**src/rtl/matmul_pkg.sv**
```systemverilog
// Shared matrix-multiply definitions: dimensions, element type, C-matrix address map.
// Also carries the result-reader beat struct and FSM state type.
package matmul_pkg;
  localparam int N  = 8;
  localparam int DW = 19;
  localparam int AW = 6;
  localparam int RW = $clog2(N);

  typedef logic signed [DW-1:0] c_elem_t;
  typedef logic [RW-1:0]        idx_t;

  typedef struct packed {
    c_elem_t data;
    idx_t    row;
    idx_t    col;
    logic    last;
  } c_beat_t;

  typedef enum logic [1:0] {S_IDLE, S_READ, S_DRAIN, S_DONE} rd_state_t;

  // C is stored column-major in the output RAM
  function automatic logic [AW-1:0] c_addr(input idx_t r, input idx_t c);
    return AW'(int'(c) * N + int'(r));
  endfunction
endpackage

```
**src/rtl/c_result_reader_if.sv**
```systemverilog
// RAM read port and output stream of the C result reader.
// master = reader side, slave = RAM/consumer side.
interface c_result_reader_if;
  import matmul_pkg::*;

  logic            mem_rd_en;
  logic [AW-1:0]   mem_addr;
  c_elem_t         mem_rdata;
  logic            out_valid;
  logic            out_ready;
  c_elem_t         out_data;
  idx_t            out_row;
  idx_t            out_col;
  logic            out_last;

  modport master (
    output mem_rd_en, mem_addr, out_valid, out_data, out_row, out_col, out_last,
    input  mem_rdata, out_ready
  );
  modport slave (
    input  mem_rd_en, mem_addr, out_valid, out_data, out_row, out_col, out_last,
    output mem_rdata, out_ready
  );
endinterface

```
**src/rtl/c_reader_fifo2.sv**
```systemverilog
// Two-entry FIFO of result beats; head is registered so outputs hold while stalled.
module c_reader_fifo2
  import matmul_pkg::*;
(
  input  logic       clk,
  input  logic       reset,
  input  logic       push,
  input  c_beat_t    in_beat,
  input  logic       pop,
  output c_beat_t    head,
  output logic       valid,
  output logic [1:0] count
);
  c_beat_t slot1;

  assign valid = (count != 2'd0);

  always_ff @(posedge clk) begin
    if (reset) begin
      count <= 2'd0;
      head  <= '0;
      slot1 <= '0;
    end else begin
      case ({push, pop})
        2'b10: begin
          if (count == 2'd0) head <= in_beat;
          else               slot1 <= in_beat;
          count <= count + 2'd1;
        end
        2'b01: begin
          if (count == 2'd2) head <= slot1;
          count <= count - 2'd1;
        end
        2'b11: begin
          // occupancy unchanged; the older entry moves up first
          if (count == 2'd2) begin
            head  <= slot1;
            slot1 <= in_beat;
          end else begin
            head  <= in_beat;
          end
        end
        default: ;
      endcase
    end
  end
endmodule

```
**src/rtl/c_result_reader.sv**
```systemverilog
// Drains the NxN C matrix from the output RAM and streams it row-major with tags.
// Optional C_READER_SAT16_EN clamps beats to 16-bit signed range and flags it in sat_seen.
module c_result_reader
  import matmul_pkg::*;
(
  input  logic clk,
  input  logic reset,
  input  logic start,
  output logic busy,
  output logic done,
  output logic sat_seen,
  c_result_reader_if.master bus
);
  rd_state_t  state;
  logic [6:0] issue_cnt;
  logic       inflight;
  idx_t       fl_row, fl_col;
  logic       fl_last;
  logic [1:0] fifo_count;
  logic       fifo_valid;
  logic       pop, room, issue;
  c_beat_t    push_beat, head;

  assign pop   = fifo_valid & bus.out_ready;
  // a read may issue only if its data is guaranteed a slot when it returns
  assign room  = ({1'b0, fifo_count} + {2'b0, inflight} - {2'b0, pop}) < 3'd2;
  assign issue = (state == S_READ) && room;

  assign bus.mem_rd_en = issue;
  assign bus.mem_addr  = c_addr(issue_cnt[5:3], issue_cnt[2:0]);

  always_ff @(posedge clk) begin
    if (reset) begin
      state     <= S_IDLE;
      busy      <= 1'b0;
      done      <= 1'b0;
      issue_cnt <= 7'd0;
      inflight  <= 1'b0;
      fl_row    <= '0;
      fl_col    <= '0;
      fl_last   <= 1'b0;
    end else begin
      inflight <= issue;
      done     <= 1'b0;
      if (issue) begin
        fl_row    <= issue_cnt[5:3];
        fl_col    <= issue_cnt[2:0];
        fl_last   <= (issue_cnt == 7'd63);
        issue_cnt <= issue_cnt + 7'd1;
      end
      case (state)
        S_IDLE: if (start) begin
          state     <= S_READ;
          busy      <= 1'b1;
          issue_cnt <= 7'd0;
        end
        S_READ:  if (issue && issue_cnt == 7'd63) state <= S_DRAIN;
        S_DRAIN: if (pop && head.last) begin
          state <= S_DONE;
          busy  <= 1'b0;
          done  <= 1'b1;
        end
        S_DONE:  state <= S_IDLE;
      endcase
    end
  end

`ifdef C_READER_SAT16_EN
  localparam c_elem_t SAT_MAX = 19'sd32767;
  localparam c_elem_t SAT_MIN = -19'sd32768;
  logic clamp_hi, clamp_lo;

  assign clamp_hi = bus.mem_rdata > SAT_MAX;
  assign clamp_lo = bus.mem_rdata < SAT_MIN;

  always_comb begin
    push_beat      = '0;
    push_beat.data = clamp_hi ? SAT_MAX : (clamp_lo ? SAT_MIN : bus.mem_rdata);
    push_beat.row  = fl_row;
    push_beat.col  = fl_col;
    push_beat.last = fl_last;
  end

  always_ff @(posedge clk) begin
    if (reset)                          sat_seen <= 1'b0;
    else if (state == S_IDLE && start)  sat_seen <= 1'b0;
    else if (inflight && (clamp_hi || clamp_lo)) sat_seen <= 1'b1;
  end
`else
  always_comb begin
    push_beat      = '0;
    push_beat.data = bus.mem_rdata;
    push_beat.row  = fl_row;
    push_beat.col  = fl_col;
    push_beat.last = fl_last;
  end

  assign sat_seen = 1'b0;
`endif

  c_reader_fifo2 u_fifo (
    .clk     (clk),
    .reset   (reset),
    .push    (inflight),
    .in_beat (push_beat),
    .pop     (pop),
    .head    (head),
    .valid   (fifo_valid),
    .count   (fifo_count)
  );

  assign bus.out_valid = fifo_valid;
  assign bus.out_data  = head.data;
  assign bus.out_row   = head.row;
  assign bus.out_col   = head.col;
  assign bus.out_last  = head.last;
endmodule

```
**src/flat_wrapper.sv**
```systemverilog
// flat-port wrapper written by rule: the top's interface ports become plain ports
module c_result_reader_flat import matmul_pkg::*;
  (clk, reset, start, busy, done, sat_seen, bus_mem_rd_en, bus_mem_addr, bus_out_valid, bus_out_data, bus_out_row, bus_out_col, bus_out_last, bus_mem_rdata, bus_out_ready);
  c_result_reader_if bus_i ();
  input  logic clk;
  input  logic reset;
  input  logic start;
  output logic busy;
  output logic done;
  output logic sat_seen;
  output wire logic [$bits(bus_i.mem_rd_en)-1:0] bus_mem_rd_en;
  output wire logic [$bits(bus_i.mem_addr)-1:0] bus_mem_addr;
  output wire logic [$bits(bus_i.out_valid)-1:0] bus_out_valid;
  output wire logic [$bits(bus_i.out_data)-1:0] bus_out_data;
  output wire logic [$bits(bus_i.out_row)-1:0] bus_out_row;
  output wire logic [$bits(bus_i.out_col)-1:0] bus_out_col;
  output wire logic [$bits(bus_i.out_last)-1:0] bus_out_last;
  input wire logic [$bits(bus_i.mem_rdata)-1:0] bus_mem_rdata;
  input wire logic [$bits(bus_i.out_ready)-1:0] bus_out_ready;
  assign bus_mem_rd_en = bus_i.mem_rd_en;
  assign bus_mem_addr = bus_i.mem_addr;
  assign bus_out_valid = bus_i.out_valid;
  assign bus_out_data = bus_i.out_data;
  assign bus_out_row = bus_i.out_row;
  assign bus_out_col = bus_i.out_col;
  assign bus_out_last = bus_i.out_last;
  assign bus_i.mem_rdata = bus_mem_rdata;
  assign bus_i.out_ready = bus_out_ready;
  c_result_reader u_core (.clk(clk), .reset(reset), .start(start), .busy(busy), .done(done), .sat_seen(sat_seen), .bus(bus_i));
endmodule
```
**config.mk**
```make
export PLATFORM = ihp-sg13g2
export DESIGN_NAME = c_result_reader_flat
export DESIGN_NICKNAME = d
export VERILOG_FILES = /design/src/rtl/matmul_pkg.sv /design/src/rtl/c_result_reader_if.sv /design/src/rtl/c_reader_fifo2.sv /design/src/rtl/c_result_reader.sv /design/src/flat_wrapper.sv
export SDC_FILE = /design/constraint.sdc
export NUM_CORES = 1
export LEC_CHECK = 0
export ABC_AREA = 1
export BUFFER_PORTS_ARGS = -buffer_cell sg13g2_buf_2
export CAP_MARGIN = 10
export CORE_MARGIN = 24
export CORE_UTILIZATION = 33
export CTS_CLUSTER_DIAMETER = 60
export CTS_CLUSTER_SIZE = 6
export DETAILED_ROUTE_END_ITERATION = 12
export PLACE_DENSITY = 0.59
export SETUP_SLACK_MARGIN = 0.05
export SYNTH_ARGS = -nofsm -noshare
export SYNTH_HDL_FRONTEND = slang
export SYNTH_HIERARCHICAL = 1
export SYNTH_SLANG_ARGS = --single-unit
```
**constraint.sdc**
```tcl
create_clock -name clk -period 1.5 [get_ports clk]
set_input_delay 0.225 -clock clk [delete_from_list [all_inputs] [get_ports clk]]
set_output_delay 0.225 -clock clk [all_outputs]
set_load 0.01 [all_outputs]
```
======== Yosys cells after proc, flatten, opt, wreduce, memory -nomap -nowiden ========
Index checks and enable logic that the tools add are counted.
storage, ports and cells
  bits in registers ....................... 73
  bits of input ports ..................... 23
  output and inout bits ................... 37
  logic and storage cells ................. 75
operators by class
  $add $sub $neg .......................... 6
  magnitude comparators ................... 1
  equal/unequal tests ..................... 15
  muxes and demuxes ....................... 19
  bitwise gates (word level) .............. 2
  reductions and logical operators ........ 15
operators by type and width
  cell                                                         count
  2-to-1 mux 26 bit                                            5
  one-hot mux 26 bit (3 select lines)                          1
  one-hot mux 26 bit (2 select lines)                          1
  2-to-1 mux 7 bit                                             3
  != test 2 bit (second input constant)                        6
  AND reduction 3 bit                                          4
  == test 2 bit (second input constant)                        5
  one-hot mux 2 bit (4 select lines)                           1
  nonzero test 2 bit                                           4
  adder 7 x 1 -> 7 bit (second input constant)                 1
  == test 7 x 6 -> 1 bit (second input constant)               1
  adder 6 x 3 -> 6 bit                                         1
  2-to-1 mux 2 bit                                             3
  == test 2 x 1 -> 1 bit (second input constant)               2
  zero test 2 bit                                              2
  one-hot mux 2 bit (2 select lines)                           1
  adder 2 x 1 -> 3 bit                                         1
  logical AND 1 bit                                            3
  less-than comparator 3 x 2 -> 1 bit (second input constant)  1
  2-to-1 mux 1 bit                                             3
  nonzero test 3 bit                                           1
  subtractor 3 x 1 -> 3 bit                                    1
  adder 2 x 1 -> 2 bit (second input constant)                 1
  != test 2 x 1 -> 1 bit (second input constant)               1
  other kinds (5)                                              5

======== Logic depth before layout (Yosys ltp) ========
Gate-level depths: netlist of the first run.
  depth after elaboration ................. 8
  gate-level depth with buffers ........... 15
  gate-level depth less buffers ........... 13

======== Hierarchy ========
Netlist of the first run, hierarchy kept.
by module, submodules not included
  module           times used  cells an instance  area each (um^2)  sequential area each (um^2)
  c_reader_fifo2   1           364                5269.0            2645.4
  c_result_reader  1           114                1687.4            930.8

======== Worst setup path before layout of the first run ========
OpenSTA, ideal clock, no wires.
  path type ............................... register -> register
  start point ............................. reg u_core.u_fifo.count[0]
  end point ............................... reg u_core.issue_cnt[4]
  setup time .............................. 0.122 ns
  data arrival time ....................... 1.313 ns
  data required time ...................... 1.378 ns
  setup slack ............................. 0.065 ns
  stages on the path, launching flop included .. 14
  buffers on the path ..................... 2
  clock period less this slack ............ 1.435 ns
  cell sequence ........................... dfrbpq_1 inv_2 nand2_2 buf_2 buf_2 nand2_2 inv_4 nand3_1 nand2_2 nand2_2 nor2_2 nand3_1 nand2_1 a21oi_1
on the way
  longest elaborated chain between the ends .. 8
  elaborated cells on any way between the ends .. 9
  classes of those cells .................. 2 x add/sub; 1 x order compare; 3 x mux; 1 x bitwise; 2 x reduce/logical
RTL lines
  element                                RTL line               RTL
  start: declaration                     c_reader_fifo2.sv:12   output logic [1:0] count
  start signal: assignment               c_reader_fifo2.sv:28   count <= count + 2'd1;
  start signal: assignment               c_reader_fifo2.sv:32   count <= count - 2'd1;
  nonzero test 2 bit *                   c_reader_fifo2.sv:16   assign valid = (count != 2'd0);
  via bus_out_valid                      flat_wrapper.sv:13     output wire logic [$bits(bus_i.out_valid)-1:0] bus_out_valid;
  bitwise AND 1 bit *                    c_result_reader.sv:24  assign pop = fifo_valid & bus.out_ready;
  via u_core.pop                         c_result_reader.sv:21  logic pop, room, issue;
  subtractor 3 x 1 -> 3 bit *            c_result_reader.sv:26  assign room = ({1'b0, fifo_count} + {2'b0, inflight} - {2'b0, pop}) < 3'd2;
  less-than comparator 3 x 2 -> 1 bit *  c_result_reader.sv:26
  logical AND 1 bit *                    c_result_reader.sv:27  assign issue = (state == S_READ) && room;
  2-to-1 mux 7 bit *                     c_result_reader.sv:45  if (issue) begin
  2-to-1 mux 7 bit                       c_result_reader.sv:52  S_IDLE: if (start) begin
  2-to-1 mux 7 bit *                     c_result_reader.sv:51  case (state)
  end signal: assignment                 c_result_reader.sv:49  issue_cnt <= issue_cnt + 7'd1;
  end: declaration                       c_result_reader.sv:15  logic [6:0] issue_cnt;
Mark *: on every way through the listed nets, which the timed path passes. The rest lies on a longest branch.
A chain may end at the register's enable or synchronous reset.

======== Worst setup path after layout of the first run ========
  start point ............................. reg u_core.u_fifo.count[1]
  end point ............................... out bus_mem_rd_en
on the way
  longest elaborated chain between the ends .. 5
  elaborated cells on any way between the ends .. 6
  classes of those cells .................. 2 x add/sub; 1 x order compare; 1 x bitwise; 2 x reduce/logical
RTL lines
  element                              RTL line               RTL
  nonzero test 2 bit                   c_reader_fifo2.sv:16
  bitwise AND 1 bit                    c_result_reader.sv:24
  via u_core.pop                       c_result_reader.sv:21
  subtractor 3 x 1 -> 3 bit            c_result_reader.sv:26
  less-than comparator 3 x 2 -> 1 bit  c_result_reader.sv:26
  logical AND 1 bit                    c_result_reader.sv:27
  end: declaration                     flat_wrapper.sv:11     output wire logic [$bits(bus_i.mem_rd_en)-1:0] bus_mem_rd_en;
The timed path passes the listed nets, and every way through them passes these cells.

==> impl_metrics.py, run 1 <==
metrics = {
    "place": {
        "place_congestion": 0.479,
        "port_buffers": 58,
        "pre_cts_ws_ps": 148,
        "place_hpwl_um": 10700,
    },
    "floorplanning": {
        "num_rows": 37,
        "core_um2": 20300,
        "start_util_pct": 34.3,
        "dieArea_um2": 37300,
        "io-pin-count": 60,
        "tap_cells": 0,
        "die_x_um": 193,
        "fp.dieH_um": 193,
    },
    "sta": {
        "tightestPinTransition_ps": 217,
        "fanout_violations": 1,
        "report.final.slew_viol_count": 0,
        "rsz0062_at_grt": "true",
        "hold_viol": 0,
        "skew_ps": 13.5,
        "setup_ws_ps": 118,
        "max_freq_mhz": 724,
        "finalSetupTns_ps": 0,
        "min_period_ps": 1380,
        "setup_viol": 0,
        "relSlewSlack_pct": 91.3,
        "min_period_over_period_pct": 92.1,
    },
    "route": {
        "num_vias": 3327,
        "wl_um": 13600,
        "wl_per_cell_um": 21.2,
        "drt_iter0_drc": 171,
        "drcViolationCount": 0,
        "drt.antenna.violating_nets": 0,
        "drt_pass1_iterations": 4,
        "vias_per_cell": 5.17,
    },
    "setup_path": {
        "worst_path_most_repeated_cell": "nand2_2",
        "cp_max_fo": 8,
        "cp.arrival_ps": 1160,
        "r2r_end": "u_core/issue_cnt[5]$_SDFF_PP0_",
        "startpoint_type": "flip-flop",
        "crit_chain": "inv_1 -> nand2_2 -> nand2_2 -> inv_4 -> nand3_1 -> nand2_2 -> nand2_2 -> inv_4 -> buf_2",
        "cp.required_ps": 1270,
        "timing.rr.start": "u_core/u_fifo/count[1]$_SDFFE_PP0P_",
        "crit_path_top_delay_cell": "dfrbpq_2",
        "reg2regPathDepth": 11,
        "cp-end-kind": "output pin",
        "critPathMaxStageDelay_ps": 220,
        "path_class": "flip-flop to output pin",
        "r2r_setup_slack_ps": 210,
    },
    "logic_synthesis": {
        "yosysUniqueCellTypes": 23,
        "synthTopCellsByCount": "nand2_1 (129), dfrbpq_1 (73), nand3_1 (58), a21oi_1 (43), nor2_1 (33)",
        "syn_avg_cell_area_um2": 14.6,
        "synth_top_cell_by_area": "dfrbpq_1",
        "synth_top_area_share_pct": 51.4,
        "ys_warn_count": 5,
        "ys_seq_elements": 73,
        "synth_cells": 478,
        "netlist_area_um2": 6960,
        "yosysMostFrequentCell": "nand2_1",
        "synthFlopType": "dfrbpq_1",
        "synth_seq_area_share_pct": 51.4,
        "yosys-top-cells-area": "dfrbpq_1 (51%), nand2_1 (13%), nand3_1 (7.6%)",
    },
    "min_path": {
        "min_path_cells": 3,
        "min_path_type": "input pin to flip-flop",
        "hold_path_end": "u_core/u_fifo/slot1[23]$_SDFFE_PP0P_",
        "min-delay-start": "bus_mem_rdata[16]",
    },
    "global_route": {
        "grtUsageTotal_pct": 5.13,
        "antenna_found_initial": 0,
        "grt_pass1_wl_um": 21600,
        "grt_overflow": 0,
        "grt_pass1_vias": 3516,
        "grt_max_degree": 17,
    },
    "clock_tree": {
        "clk_pin_slew_ps": 30,
        "cts_buffer_depth": 2,
        "cts_buffers": 17,
        "cts.sinks": 73,
        "cts_tree": "done",
        "cts_root_buf": "buf_8",
        "htree_levels": 4,
        "cts_hold_buf": 0,
        "insertion_delay_ps": 300,
    },
    "outcome": {
        "violations": "max-fanout violations",
        "status": "finished with violations",
    },
    "final_layout": {
        "layout-drive-gt1-share_pct": 15.4,
        "regArea_um2": 3580,
        "diodes": 0,
        "fin_nets": 661,
        "multiInputGateArea_um2": 2890,
        "fillCellCount": 1267,
        "area_delta_synth_final_pct": 26.4,
    },
    "power": {
        "irDropWorstVdd_mv": 14.4,
        "leakagePower_uw": 0.757,
        "power_density_nw_per_um2": 883,
    },
    "flow_run": {
        "maxCapViolations": 0,
    },
}
[repair_timing]
action                     4_1_cts  5_1_grt
cloned                           0        0
setup endpoints to repair        2        2
gates resized for setup          4        1
setup buffers                    0        3
[power breakdown]
group	internal (uW)	switching (uW)
Sequential	3300	176
Clock	1610	675
Combinational	845	1160
[through the flow]
stage | instance area (um^2) | utilization, % | total power, uW | std cells | hold slack (ps)
floorplan | 7470 | - | 4880 | 549 | 276
global placement | 7980 | 39.3 | 5470 | 616 | 288
detailed placement | 7980 | 39.3 | 5510 | 616 | 292
CTS | 8770 | 43.3 | 7830 | 640 | 111
global route | 8800 | 43.4 | 8210 | 643 | 85.7
finish | 8800 | 43.4 | 7760 | 643 | 125
[logic make-up after synthesis]
group,after synthesis,share of synthesized area (%)
xor gates and xnor gates,1,0.209
AOI/OAI and AO/OA,54,7.22
buffers and inverters,55,6.68
DFF,73,51.4
other,3,0.313
and+or+nand+nor,292,34.2
[cell usage in the layout, fill, tap and decap left out]
| cell | n |
|---|---|
| nor3_1 | 3 |
| dfrbpq_1 | 71 |
| dfrbpq_2 | 2 |
| buf_16 | 16 |
| nor2b_1 | 28 |
| o21ai_1 | 8 |
| a21oi_2 | 2 |
| nand2b_1 | 29 |
| buf_2 | 61 |
| buf_8 | 1 |
| tiehi | 73 |
| buf_1 | 40 |
| nand2_1 | 129 |
| nand2_2 | 9 |
| nand3_1 | 58 |
| inv_1 | 26 |
| tielo | 1 |
| nor2_1 | 33 |
| inv_2 | 2 |
| nor2_2 | 3 |
| xor2_1 | 1 |
| buf_4 | 1 |
| inv_4 | 2 |
| a21oi_1 | 43 |
| a22oi_1 | 1 |
[worst max-delay path: cells and delay by family, from the launching register on]
family	cells	cell delay, ps
simple gates	5	370
buf+inv	4	260
flops	1	220
[sequential cells by signal (all words and copies together) (netlist names)]
name                 count
u_core/u_fifo/count      2
u_core/busy              1
u_core/u_fifo/head      26
u_core/fl_row            3
u_core/done              1
u_core/issue_cnt         7
u_core/fl_col            3
u_core/u_fifo/slot1     26
u_core/state             2
u_core/inflight          1
u_core/fl_last           1
[worst max path at each step]
stage	startpoint	end	cells past startpoint
after detailed placement	u_core/u_fifo/count[0]$_SDFFE_PP0P_	u_core/u_fifo/head[5]$_SDFFE_PP0P_	11
after global routing	u_core/u_fifo/count[1]$_SDFFE_PP0P_	bus_mem_rd_en	9
after floorplan	u_core/u_fifo/count[0]$_SDFFE_PP0P_	u_core/issue_cnt[4]$_SDFF_PP0_	13
after CTS	u_core/u_fifo/count[0]$_SDFFE_PP0P_	bus_mem_rd_en	9
final	u_core/u_fifo/count[1]$_SDFFE_PP0P_	bus_mem_rd_en	9
after global placement	u_core/u_fifo/count[0]$_SDFFE_PP0P_	u_core/u_fifo/head[1]$_SDFFE_PP0P_	12
[layout make-up]
cell class / instances / share of cell area [%]
sequential: 73 / 40.7
multi-input combinational: 347 / 32.9
clock buffer: 17 / 8.52
clock inverter: 7 / 0.433
inverter: 23 / 1.59
timing repair buffer: 102 / 9.76
tie: 74 / 6.11
[routing by layer]
metal | GRT usage [%] | wire length, um
Metal2 | 12.7 | 7410
Metal3 | 8.30 | 6020
Metal4 | 0.0241 | 165
Metal5 | 0 | 4
Note: power is estimated with default switching activity, not from simulation.
==> inputs of run 2 (changes only) <==
PLACE_DENSITY = 0.61   (was 0.59)
clock period = 1.13 ns   (was 1.5 ns; I/O delays follow)
==> impl_metrics.py, run 2 (same netlist as run 1, synthesis figures left out) <==
metrics = {
    "final_layout": {
        "fin_nets": 685,
        "layout_common_cells": "nand2_2 (77), tiehi (73), dfrbpq_1 (70)",
        "area_delta_synth_final_pct": 44.7,
        "top_regs": "u_core/u_fifo/head x26, u_core/u_fifo/slot1 x26, u_core/issue_cnt x7",
        "layout_commonest_cell": "nand2_2",
        "final_util_pct": 49.7,
        "diodes": 0,
        "layout-drive-gt1-share_pct": 35.7,
        "final_area_um2": 10100,
    },
    "sta": {
        "fanout_violations": 1,
        "relSlewSlack_pct": 90.2,
        "finalSetupTns_ps": -152,
        "tightestPinTransition_ps": 246,
        "report.final.slew_viol_count": 0,
        "setup_ws_ps": -51.9,
        "setup_viol": 5,
        "skew_ps": 6.55,
        "hold_viol": 0,
        "min_period_over_period_pct": 105,
        "max_freq_mhz": 846,
        "min_period_ps": 1180,
        "rsz0062_at_grt": "true",
    },
    "power": {
        "p_sw_share_pct": 26.2,
        "irDropWorstVdd_mv": 34.3,
        "power_density_nw_per_um2": 1140,
        "combPwrFrac_pct": 32.2,
        "p_switching_uw": 3000,
        "p_clk_share_pct": 27.4,
        "share_seq_of_total_power_pct": 40.3,
        "p_int_uw": 8450,
        "leakagePower_uw": 0.700,
        "p_total_uw": 11500,
    },
    "place": {
        "port_buffers": 58,
        "place_congestion": 0.488,
        "pre_cts_ws_ps": -90.8,
        "placedInstanceArea_um2": 8130,
        "place_hpwl_um": 10800,
    },
    "floorplanning": {
        "start_util_pct": 34.3,
        "io-pin-count": 60,
        "fp.dieH_um": 193,
        "dieArea_um2": 37300,
        "tap_cells": 0,
        "die_x_um": 193,
        "core_um2": 20300,
        "num_rows": 37,
    },
    "setup_path": {
        "timing.rr.start": "u_core/u_fifo/count[0]$_SDFFE_PP0P_",
        "crit_chain": "inv_4 -> nand2_2 -> nand2_2 -> inv_4 -> nand3_1 -> nand2_2 -> nand2_2 -> inv_4 -> buf_8",
        "cp.required_ps": 960,
        "cp.arrival_ps": 1010,
        "critPathMaxStageDelay_ps": 200,
        "r2r_setup_slack_ps": -30,
        "cp_max_fo": 3,
        "r2r_end": "u_core/issue_cnt[2]$_SDFF_PP0_",
        "reg2regPathDepth": 12,
        "worst_path_most_repeated_cell": "nand2_2",
        "crit_path_top_delay_cell": "dfrbpq_2",
        "startpoint_type": "flip-flop",
        "cp-end-kind": "output pin",
        "path_class": "flip-flop to output pin",
    },
    "route": {
        "wl_per_cell_um": 22.0,
        "vias_per_cell": 5.17,
        "drt_iter0_drc": 151,
        "drt_pass1_iterations": 4,
        "drt.antenna.violating_nets": 0,
        "num_vias": 3491,
        "wl_um": 14900,
        "drcViolationCount": 0,
    },
    "clock_tree": {
        "cts_buffers": 17,
        "cts_hold_buf": 0,
        "cts_tree": "done",
        "cts_root_buf": "buf_8",
        "htree_levels": 4,
        "insertion_delay_ps": 290,
        "cts.sinks": 73,
        "cts_buffer_depth": 2,
        "clk_pin_slew_ps": 30,
    },
    "min_path": {
        "min_path_type": "input pin to flip-flop",
        "min-delay-start": "bus_mem_rdata[15]",
        "hold_path_end": "u_core/u_fifo/slot1[22]$_SDFFE_PP0P_",
        "min_path_cells": 3,
    },
    "outcome": {
        "violations": "max-fanout violations, negative setup slack",
        "status": "finished with violations",
    },
    "global_route": {
        "grt_pass1_wl_um": 22500,
        "antenna_found_initial": 0,
        "grt_pass1_vias": 3612,
        "grtUsageTotal_pct": 5.29,
        "grt_max_degree": 17,
        "grt_overflow": 0,
    },
    "flow_run": {
        "maxCapViolations": 0,
    },
}
==> run 2: cell types whose count changed in the layout (fill, tap and decap cells not counted), moves of 5 or more <==
cell / change
buf_16: +7
nor2b_1: -9
nand2_1: -68
nand2_2: +68
buf_8: +18
a21oi_2: +21
buf_4: +6
buf_2: +5
a21oi_1: -21
nor2b_2: +9
==> run 2: layer usage <==
| layer | wire length [um] | track usage (%) | vias up | share of wire [%] |
|---|---|---|---|---|
| Metal2 | 8290 | 13.2 | 1532 | 56 |
| Metal5 | 0 | 0 | - | 0 |
| Metal4 | 346 | 0 | 0 | 2.3 |
| Metal3 | 6230 | 8.44 | 68 | 42 |
| Metal1 | - | - | 1891 | - |
==> run 2: cell type report <==
class	instances	area (um^2)
clock buffers	25	807
multi-input cells	347	3310
repair buffers	126	1650
fillers	1208	10200
tie cells	74	537
inverters	23	147
clock inverters	7	38.1
flip-flops and latches	73	3580
==> run 2: worst max-delay path: cells and delay by family, from the launching register on <==
kind | cells | cell delay, ps
buf+inv | 4 | 180
flops | 1 | 200
simple gates | 5 | 350
==> run 2: worst max path at each step <==
stage / from / end / slack [ps]
3_5_place_dp: u_core/u_fifo/count[0]$_SDFFE_PP0P_ / u_core/u_fifo/head[1]$_SDFFE_PP0P_ / -90
3_3_place_gp: u_core/u_fifo/count[0]$_SDFFE_PP0P_ / u_core/u_fifo/head[1]$_SDFFE_PP0P_ / -50
4_1_cts: u_core/u_fifo/count[0]$_SDFFE_PP0P_ / bus_mem_rd_en / -50
5_1_grt: u_core/u_fifo/count[0]$_SDFFE_PP0P_ / bus_mem_rd_en / -140
6_report: u_core/u_fifo/count[0]$_SDFFE_PP0P_ / bus_mem_rd_en / -50
2_1_floorplan: u_core/u_fifo/count[0]$_SDFFE_PP0P_ / u_core/issue_cnt[4]$_SDFF_PP0_ / -140
==> run 2: through the flow <==
| stage | instances | hold WS, ps |
|---|---|---|
| floorplan | 549 | 276 |
| global placement | 623 | 289 |
| detailed placement | 623 | 291 |
| CTS | 670 | 46.5 |
| global route | 675 | 47.0 |
| finish | 675 | 74.4 |
==> run 2: repair_timing <==
action                                  in CTS  in global routing
resized for setup                           89                 70
pin swaps                                   25                 26
endpoints found under the setup margin      45                 69
hold endpoints to repair                     0                  0
setup buffers                               15                  5
==> run 2: power groups by stage <==
stage               sequential, uW  clock (uW)  combinational (uW)
global route                  4680        3310                4060
global placement              4630           0                2730
finish                        4620        3140                3690
detailed placement            4650           0                2760
CTS                           4620        3200                3380
floorplan                     4700           0                1940
